$ cat src/rtl/button_conditioner.sv
// Front-panel button conditioner: synchronize, debounce, and produce registered
// press/release pulses, with optional auto-repeat press pulses while a button is held.
module button_conditioner #(
    parameter int                 NUM_BTN         = 3,
    parameter int                 DEBOUNCE_CYCLES = 500000,
    parameter int                 HOLD_CYCLES     = 25000000,
    parameter int                 REPEAT_CYCLES   = 5000000,
    parameter logic [NUM_BTN-1:0] REPEAT_MASK     = 3'b011,
    parameter logic               INVERT_IN       = 1'b0
) (
    input  logic               clk,
    input  logic               rst,
    input  logic [NUM_BTN-1:0] btn_raw,
    input  logic               en,
    output logic [NUM_BTN-1:0] btn_level,
    output logic [NUM_BTN-1:0] btn_press,
    output logic [NUM_BTN-1:0] btn_release,
    output logic               any_press
);

    localparam int DEB_W  = $clog2(DEBOUNCE_CYCLES);
    localparam int HR_MAX = (HOLD_CYCLES > REPEAT_CYCLES) ? HOLD_CYCLES : REPEAT_CYCLES;
    localparam int HOLD_W = $clog2(HR_MAX);

    localparam logic [DEB_W-1:0]  DEB_LAST  = DEB_W'(DEBOUNCE_CYCLES - 1);
    localparam logic [HOLD_W-1:0] HOLD_LAST = HOLD_W'(HOLD_CYCLES - 1);
    localparam logic [HOLD_W-1:0] REP_LAST  = HOLD_W'(REPEAT_CYCLES - 1);

    logic [NUM_BTN-1:0] raw_cond;
    logic [NUM_BTN-1:0] press_next;
    logic [NUM_BTN-1:0] release_next;
    logic [NUM_BTN-1:0] btn_press_reg;
    logic [NUM_BTN-1:0] btn_release_reg;
    logic               any_press_reg;

    assign raw_cond = btn_raw ^ {NUM_BTN{INVERT_IN}};

    genvar gi;
    generate
        for (gi = 0; gi < NUM_BTN; gi++) begin : g_btn
            logic             s1_reg;
            logic             s2_reg;
            logic             level_reg;
            logic             level_next;
            logic [DEB_W-1:0] deb_cnt_reg;
            logic [DEB_W-1:0] deb_cnt_next;
            logic             press_evt;
            logic             release_evt;
            logic             rpt_evt;

            always_ff @(posedge clk or negedge rst) begin
                if (!rst) begin
                    s1_reg      <= 1'b0;
                    s2_reg      <= 1'b0;
                    level_reg   <= 1'b0;
                    deb_cnt_reg <= '0;
                end else begin
                    s1_reg      <= raw_cond[gi];
                    s2_reg      <= s1_reg;
                    level_reg   <= level_next;
                    deb_cnt_reg <= deb_cnt_next;
                end
            end

            // Any sample agreeing with the current level restarts the count.
            always_comb begin
                level_next   = level_reg;
                deb_cnt_next = deb_cnt_reg;
                press_evt    = 1'b0;
                release_evt  = 1'b0;
                if (s2_reg == level_reg) begin
                    deb_cnt_next = '0;
                end else if (deb_cnt_reg == DEB_LAST) begin
                    level_next   = s2_reg;
                    deb_cnt_next = '0;
                    press_evt    = s2_reg;
                    release_evt  = ~s2_reg;
                end else begin
                    deb_cnt_next = deb_cnt_reg + 1'b1;
                end
            end

            if (REPEAT_MASK[gi]) begin : g_rpt
                logic [HOLD_W-1:0] hold_cnt_reg;
                logic [HOLD_W-1:0] hold_cnt_next;
                logic              rpt_phase_reg;
                logic              rpt_phase_next;
                logic              rpt_fire;

                always_ff @(posedge clk or negedge rst) begin
                    if (!rst) begin
                        hold_cnt_reg  <= '0;
                        rpt_phase_reg <= 1'b0;
                    end else begin
                        hold_cnt_reg  <= hold_cnt_next;
                        rpt_phase_reg <= rpt_phase_next;
                    end
                end

                // Level edges take priority, so a release cycle can never repeat.
                always_comb begin
                    hold_cnt_next  = hold_cnt_reg;
                    rpt_phase_next = rpt_phase_reg;
                    rpt_fire       = 1'b0;
                    if (press_evt || release_evt) begin
                        hold_cnt_next  = '0;
                        rpt_phase_next = 1'b0;
                    end else if (level_reg) begin
                        if (hold_cnt_reg == (rpt_phase_reg ? REP_LAST : HOLD_LAST)) begin
                            rpt_fire       = 1'b1;
                            hold_cnt_next  = '0;
                            rpt_phase_next = 1'b1;
                        end else begin
                            hold_cnt_next = hold_cnt_reg + 1'b1;
                        end
                    end
                end

                assign rpt_evt = rpt_fire;
            end else begin : g_no_rpt
                assign rpt_evt = 1'b0;
            end

            assign press_next[gi]   = en & (press_evt | rpt_evt);
            assign release_next[gi] = en & release_evt;
            assign btn_level[gi]    = level_reg;
        end
    endgenerate

    always_ff @(posedge clk or negedge rst) begin
        if (!rst) begin
            btn_press_reg   <= '0;
            btn_release_reg <= '0;
            any_press_reg   <= 1'b0;
        end else begin
            btn_press_reg   <= press_next;
            btn_release_reg <= release_next;
            any_press_reg   <= |press_next;
        end
    end

    assign btn_press   = btn_press_reg;
    assign btn_release = btn_release_reg;
    assign any_press   = any_press_reg;

endmodule

$ cat config.mk
export PLATFORM = ihp-sg13g2
export DESIGN_NAME = button_conditioner
export DESIGN_NICKNAME = d
export VERILOG_FILES = /design/src/rtl/button_conditioner.sv
export SDC_FILE = /design/constraint.sdc
export NUM_CORES = 1
export LEC_CHECK = 0
export BUFFER_PORTS_ARGS = -buffer_cell sg13g2_buf_4
export CELL_PAD_IN_SITES_DETAIL_PLACEMENT = 1
export CELL_PAD_IN_SITES_GLOBAL_PLACEMENT = 1
export CORE_MARGIN = 20
export CORE_UTILIZATION = 51
export DETAILED_ROUTE_END_ITERATION = 7
export HOLD_SLACK_MARGIN = 0.15
export MAX_ROUTING_LAYER = Metal4
export PLACE_DENSITY = 0.87
export SLEW_MARGIN = 20
export SYNTH_ARGS = -nofsm -noshare
export SYNTH_HDL_FRONTEND = slang
export SYNTH_SLANG_ARGS = --single-unit
$ cat constraint.sdc
create_clock -name clk -period 1.62 [get_ports clk]
set_clock_uncertainty 0.15 [all_clocks]
set_input_delay 0.162 -clock clk [delete_from_list [all_inputs] [get_ports clk]]
set_output_delay 0.162 -clock clk [all_outputs]
set_load 0.01 [all_outputs]
* After elaboration in Yosys (flattened, before gate mapping) *
Cells that the tools add are included.

cells by class
  $add $sub $neg = 5
  equality and inequality tests = 8
  mux-type cells = 38
  bitwise logic cells = 14
  reductions and logical operators = 12

operator list
  kind                   number
  $mux 25                8
  $mux 19                6
  $add 19x1->19 const B  3
  $eq 19x19->1 const B   3
  $add 25x1->25 const B  2
  $eq 25x25->1           2
  $mux 1                 24
  $reduce_and 2->1       5
  $reduce_bool 2->1      4
  $and 1x1->1            6
  $not 1->1              6
  $eq 1x1->1             3
  $reduce_or 3->1        1
  $logic_or 1x1->1       2
  $or 1x1->1             2

storage, ports and cells
  register bits after elaboration = 125

* Longest topological paths before layout *
Gate-level depths: netlist (run 1).

  word-level depth = 8
  depth in mapped cells = 8

* Worst setup path before layout (run 1) *
Ideal clock, no wire load.

  kind = reg2reg
  start = register g_btn[1].deb_cnt_reg[13]
  end = register g_btn[1].g_rpt.hold_cnt_reg[16]
  setup time = 0.125 ns
  data arrival time = 1.209 ns
  required time = 1.345 ns
  path slack = 0.135 ns
  cell stages (with the launch flop) = 8
  buffers on the path = 1
  clock period less this slack = 1.485 ns
  cells stage by stage = dfrbpq_1 nor2b_2 nand4_1 nor4_2 o21ai_1 buf_4 or3_1 a21oi_2

on the way
  word-level cells in the longest chain between the ends = 5
  elaborated cells on any way between the ends = 8

ends and longest elaborated chain
  item                                          RTL line  RTL
  start, declared                               45        logic [DEB_W-1:0] deb_cnt_reg;
  start signal, assigned                        61        deb_cnt_reg <= deb_cnt_next;
  $eq 19x19->1 *                                73        end else if (deb_cnt_reg == DEB_LAST) begin
  $mux 1                                        73
  $mux 1                                        71        if (s2_reg == level_reg) begin
  $logic_or 1x1->1 *                            105       if (press_evt || release_evt) begin
  $mux 25 or $reduce_bool 2->1 (tied branches)  n/a
  end signal, assigned                          95        hold_cnt_reg <= hold_cnt_next;
  end, declared                                 84        logic [HOLD_W-1:0] hold_cnt_reg;

Mark *: on every way between the ends. The rest lies on a longest branch, timed or not.
A chain may end at the register's enable or synchronous reset.

* Worst setup path in the final report (run 1) *
  start = register g_btn[0].deb_cnt_reg[8]
  end = register g_btn[0].g_rpt.hold_cnt_reg[18]

on the way
  word-level cells in the longest chain between the ends = 5
  elaborated cells on any way between the ends = 8

ends and longest elaborated chain
  item                                          RTL line
  start, declared                               45
  start signal, assigned                        61
  $eq 19x19->1 *                                73
  $mux 1                                        73
  $mux 1                                        71
  $logic_or 1x1->1 *                            105
  $mux 25 or $reduce_bool 2->1 (tied branches)  n/a
  end signal, assigned                          95
  end, declared                                 84

Marked as above.

==> metrics.txt, run 1 <==
Routed WL per cell 31.9 µm; slew margin rel. between 80% and 90%; critical path's slowest cell nand4_1; period utilization 104%; TritonCTS clock tree done; WP data required 1.72 ns; pins over their fanout limit 1; maxcap violations 0; Synth cell types 35; synthesized net count ~650; Final Worst Setup Slack -0.0656 ns; Layout Utilization 64.0%; maximum clock insertion buffer count 3; sequential share of the synthesized area 54.1%; share of the synthesized area in the top cell type 54.1%; Max Fanout on Critical Path 3; buffer and inverter count on the worst path 3; worst vdd ir between 10 and 15 mV; slew at the pin closest to its max-slew limit 0.364 ns; synthesis-to-finish area growth 20.9%; GRT Overall Usage 11.6%; row count 38; First-pass DRT Iterations 4; fraction of layout cells with a size suffix above 1 between 10% and 20%; Final ANT Viol Nets 0; worst-path cell chain nor2b_1 -> nand4_1 -> nor4_2 -> buf_2 -> buf_1 -> buf_1 -> o21ai_1 -> nand3b_1 -> a21oi_1; critical path class flop to flop; largest area contributor in the netlist dfrbpq_1; Critical Path AT 1.78 ns; delay-heaviest family, CP simple AND/OR/NAND/NOR gates; most used cell, CP buf_1; Achievable Freq 0.593 GHz; failing checks fanout limit, setup timing; port bufs 15; Die H around 190 µm; Layout fillers 1276; Clk Latency, worst-skew pair approximately 0.38 ns; Register Area 0.00613 mm²; first-pass GRT wire length 35100 µm; final setup fails 16; IO Pins 16; initial antenna violation count 0; Leak 492 nW; via count 5333; CTS Sinks 125; max reg flops 57; HP Class flop to flop; top area cells in the synthesized netlist dfrbpq_1 (54%), nor2_1 (6.5%), xor2_1 (5.8%); gpl congestion ~0.58; initial core utilization between 50% and 60%; delay of the slowest critical-path stage 0.25 ns; top-count cell post-synth dfrbpq_1; Fin. Hold Viols 0; Synthesis Warnings 1; Tmin final between 1.5 and 2 ns; HPWL Detailed approximately 14000 µm; gr ovfl total 0; Die Area 0.0357 mm²; Top FF cell, synth dfrbpq_1; diode count 0; Horiz. Die Dim 189 µm; vias in the first global route between 5000 and 6000; setup tns final -0.300 ns; Total Nets Final 777; status complete, but fails checks; core box area 0.0214 mm²; most instantiated cells after synthesis dfrbpq_1 (125), nor2_1 (102), xor2_1 (45); PwrDens just over 600 mW/mm²; Synth Register Bits 125; Post-route DRC 0; H-tree depth 5; Mean Syn Cell Area 17.5 µm²; CTS clk-pin slew, worst paths ~0.030 ns; Root Driver buf_8; Syn Inst Count 646; CP endpoint kind flop; vias per cell around 6.9; tap cells 0; drt initial violations 349; routed wire length around 25000 µm; multi-input logic area 0.00482 mm²; startpoint types flop; TritonCTS buffer count 49; Synth Cell Area about 0.011 mm²; largest net degree at the start of global routing 17; fin. max-slew vios 0; RSZ-0062 raised after global routing yes
==> final timing paths <==
kind	startpoint	depth (start not counted)	end	slack [ns]
setup reg to reg	g_btn[0].deb_cnt_reg[8]	9	g_btn[0].g_rpt.hold_cnt_reg[18]	-0.07
max in group asynchronous	rst	4	g_btn[0].deb_cnt_reg[1]	0.55
hold / removal	g_btn[2].s2_reg	1	btn_release[2]	0.17
min in group asynchronous	rst	3	g_btn[1].g_rpt.hold_cnt_reg[2]	0.38
setup / recovery	g_btn[0].deb_cnt_reg[8]	9	g_btn[0].g_rpt.hold_cnt_reg[18]	-0.07
hold reg to reg	g_btn[2].s2_reg	1	btn_release[2]	0.17
==> final cells by class <==
| type | instances | share of cell area [%] |
|---|---|---|
| clock buffers | 49 | 11.0 |
| clock inverters | 3 | 0.119 |
| flip-flops and latches | 125 | 44.8 |
| inverters | 28 | 1.11 |
| multi-input cells | 458 | 35.2 |
| repair buffers | 109 | 7.74 |
==> routing by layer <==
metal,wire [µm],part of all wire [%],global-route usage [%]
Metal4,1570,6.4,0.385
Metal2,14000,57,23.0
Metal5,0,0,-
Metal3,9080,37,11.3
==> placed cells by master (no fill, tap or decap), types with 6 or more instances in the layout <==
cell / count
nor2_1: 100
nor2b_1: 11
buf_8: 34
buf_2: 11
or3_1: 14
buf_16: 16
dfrbpq_1: 120
nand3_1: 31
xor2_1: 45
a21oi_1: 17
o21ai_1: 30
xnor2_1: 43
nor3_1: 9
nand2b_1: 6
nor3_2: 10
nand2_1: 36
inv_1: 31
and2_1: 13
nor4_1: 6
buf_1: 68
and4_1: 11
nand4_1: 35
buf_4: 17
dlygate4sd3_1: 12
==> stage by stage <==
step / instance area [µm²] / cells / power [mW] / hold slack, ns / setup slack, ns
after floorplan: 11300 / 646 / 4.28 / 0.0336 / 0.135
after global placement: 11700 / 689 / 4.34 / 0.0364 / 0.0983
after detailed placement: 11700 / 689 / 4.35 / 0.0348 / 0.0313
after CTS: 13500 / 755 / 8.47 / 0.167 / 0.00624
after global routing: 13700 / 772 / 8.71 / 0.181 / -0.216
final: 13700 / 772 / 8.53 / 0.171 / -0.0656
==> repair_timing <==
| item | 4_1_cts | 5_1_grt |
|---|---|---|
| setup buffers | 3 | 16 |
| setup endpoints to repair | 17 | 48 |
| endpoints found under the hold margin | 40 | 1 |
| gates resized for setup | 0 | 20 |
| hold buffers | 11 | 1 |
| pin swaps | 5 | 15 |
==> logic make-up after synthesis <==
group | Yosys count | synth area share, %
flip-flops | 125 | 54.1
AND/OR/NAND/NOR | 314 | 25.8
buffers and inverters | 63 | 3.93
XOR/XNOR | 88 | 11.3
multiplexers | 2 | 0.321
AO/OA/AOI/OAI | 54 | 4.55
==> power by group <==
part           switching (mW)  internal, mW
registers              0.0169          4.20
logic                  0.0749        0.0448
clock network            1.26          2.93
total                    1.35          7.18
No activity file was read; power rests on OpenSTA's default activity.
==> run 2, diff against run 1 <==
--- a/config.mk
+++ b/config.mk
@@ -9,11 +9,11 @@
 export CELL_PAD_IN_SITES_DETAIL_PLACEMENT = 1
 export CELL_PAD_IN_SITES_GLOBAL_PLACEMENT = 1
 export CORE_MARGIN = 20
-export CORE_UTILIZATION = 51
+export CORE_UTILIZATION = 40
 export DETAILED_ROUTE_END_ITERATION = 7
 export HOLD_SLACK_MARGIN = 0.15
 export MAX_ROUTING_LAYER = Metal4
-export PLACE_DENSITY = 0.87
+export PLACE_DENSITY = 0.72
 export SLEW_MARGIN = 20
 export SYNTH_ARGS = -nofsm -noshare
 export SYNTH_HDL_FRONTEND = slang
==> constraint.sdc (replaced) <==
create_clock -name clk -period 2.15 [get_ports clk]
set_clock_uncertainty 0.15 [all_clocks]
set_input_delay 0.215 -clock clk [delete_from_list [all_inputs] [get_ports clk]]
set_output_delay 0.215 -clock clk [all_outputs]
set_load 0.01 [all_outputs]
==> run 2 against run 1 <==
The run ends with fanout limit unresolved; register-to-register slack better by 0.32 ns; sequential power is 25% lower; fmax is 11% lower; setup slack better by 0.32 ns; routed wire length is 22% lower; largest cell class unchanged.
==> metrics.txt, run 2 (synthesis gave the netlist of run 1 again) <==
worst vdd ir 7.66 mV; failing checks fanout limit; port bufs 15; via count 4580; DP Cell Count 666; drt initial violations 192; slew at the pin closest to its max-slew limit 0.342 ns; initial antenna violation count 0; TritonCTS clock tree done; critical path class flop to flop; Routed WL per cell 26.3 µm; commonest cells after routing, fill and taps aside dfrbpq_1 (125), nor2_1 (102), xor2_1 (45); first-pass GRT wire length 31600 µm; Total Nets Final 733; Final ANT Viol Nets 0; routed wire length ~19000 µm; Max Fanout on Critical Path 8; post-CTS setup buffers 0; Clk Latency, worst-skew pair 0.36 ns; GRT Overall Usage 8.59%; Hold Path Cell Cnt 1; vias per cell ~6.3; tap cells 0; CP endpoint kind flop; Achievable Freq 0.529 GHz; RSZ-0062 raised after global routing no; total power 6.34 mW; diode count 0; Root Driver buf_8; Leak ~900 nW; largest net degree at the start of global routing 17; final setup fails 0; startpoint types flop; H-tree depth 5; pins over their fanout limit 1; initial core utilization between 40% and 50%; CTS hold repair buffers 10; CTS clk-pin slew, worst paths 0.02 ns; Die H 208 µm; wire length on Metal2 11300 µm; IO Pins 16; depth of the most critical reg-to-reg path 7; cts repair resizes 0; core box area 0.0273 mm²; HPWL Detailed about 13000 µm; DP Worst Slack between 0.3 and 0.4 ns; fin. max-slew vios 0; Routed Metal4 length between 80 and 90 µm; most common cell after layout, fill and taps aside dfrbpq_1; maxcap violations 0; period utilization between 80% and 90%; HP Class flop to flop; Tmin final 1.89 ns; CTS Sinks between 100 and 150; setup tns final 0 ns; final cell count without fillers 728; fraction of layout cells with a size suffix above 1 11.4%; Layout Utilization about half; Final Worst Setup Slack 0.259 ns; slew margin rel. 86.4%; TritonCTS buffer count 49; max reg flops 57; PwrDens about 480 mW/mm²; vias in the first global route 5052; status complete, but fails checks; maximum clock insertion buffer count 3; WP data required 2.23 ns; First-pass DRT Iterations 4; gr ovfl total 0; Horiz. Die Dim 208 µm; gpl congestion 0.572; Post-route DRC 0; Die Area 0.0434 mm²; Metal3 routed WL 7790 µm; synthesis-to-finish area growth 16.8%; Fin. Hold Viols 0; row count 43; Critical Path AT 1.97 ns
[run 2: cell types whose count changed in the layout (fill, tap and decap cells not counted), sizes merged]
cell         before  now
buf             146  104
dlygate4sd3      12   10
[run 2: layout make-up]
class	instances	area, µm²
clock buffer	49	1500
multi-input combinational	458	4750
fill	1754	14100
sequential	125	6120
inverter	28	152
timing repair buffer	65	671
clock inverter	3	16.3
[run 2: worst paths after layout]
| path | start | endpoint | slack, ns |
|---|---|---|---|
| max reg2reg | g_btn[1].deb_cnt_reg[13] | g_btn[1].g_rpt.hold_cnt_reg[11] | 0.26 |
| min reg2reg | g_btn[0].deb_cnt_reg[0] | g_btn[0].deb_cnt_reg[0] | 0.16 |
| min in group asynchronous | rst | g_btn[1].g_rpt.hold_cnt_reg[4] | 0.30 |
| max in group asynchronous | rst | g_btn[1].deb_cnt_reg[13] | 1.00 |
| max | g_btn[1].deb_cnt_reg[13] | g_btn[1].g_rpt.hold_cnt_reg[11] | 0.26 |
| min | g_btn[0].deb_cnt_reg[0] | g_btn[0].deb_cnt_reg[0] | 0.16 |
[run 2: through the flow]
stage               area (µm²)  hold WS [ns]
finish                   13200         0.162
global route             13200         0.153
CTS                      13200         0.157
detailed placement       11500        0.0360
global placement         11500        0.0353
floorplan                11300        0.0336
[run 2: report_power, final]
part	internal (mW)	total, mW	switching (mW)
sequential	3.17	3.18	0.0122
combinational	0.0309	0.0826	0.0516
clock	2.20	3.08	0.871
total	5.40	6.34	0.935
[run 2: critical path, stage by stage, from the launching register on]
cell and delay (ns):
dfrbpq_1 0.22, nor2b_2 0.13, nand4_1 0.22, nor4_2 0.35
o21ai_1 0.23, buf_1 0.18, or3_2 0.19, a21oi_1 0.09
[run 2: layer usage]
layer / global-route usage [%] / up-vias / share of wire [%]
Metal1: - / 2450 / -
Metal2: 16.4 / 2099 / 59
Metal3: 9.19 / 31 / 41
Metal4: 0 / 0 / 0.45
Metal5: - / - / 0
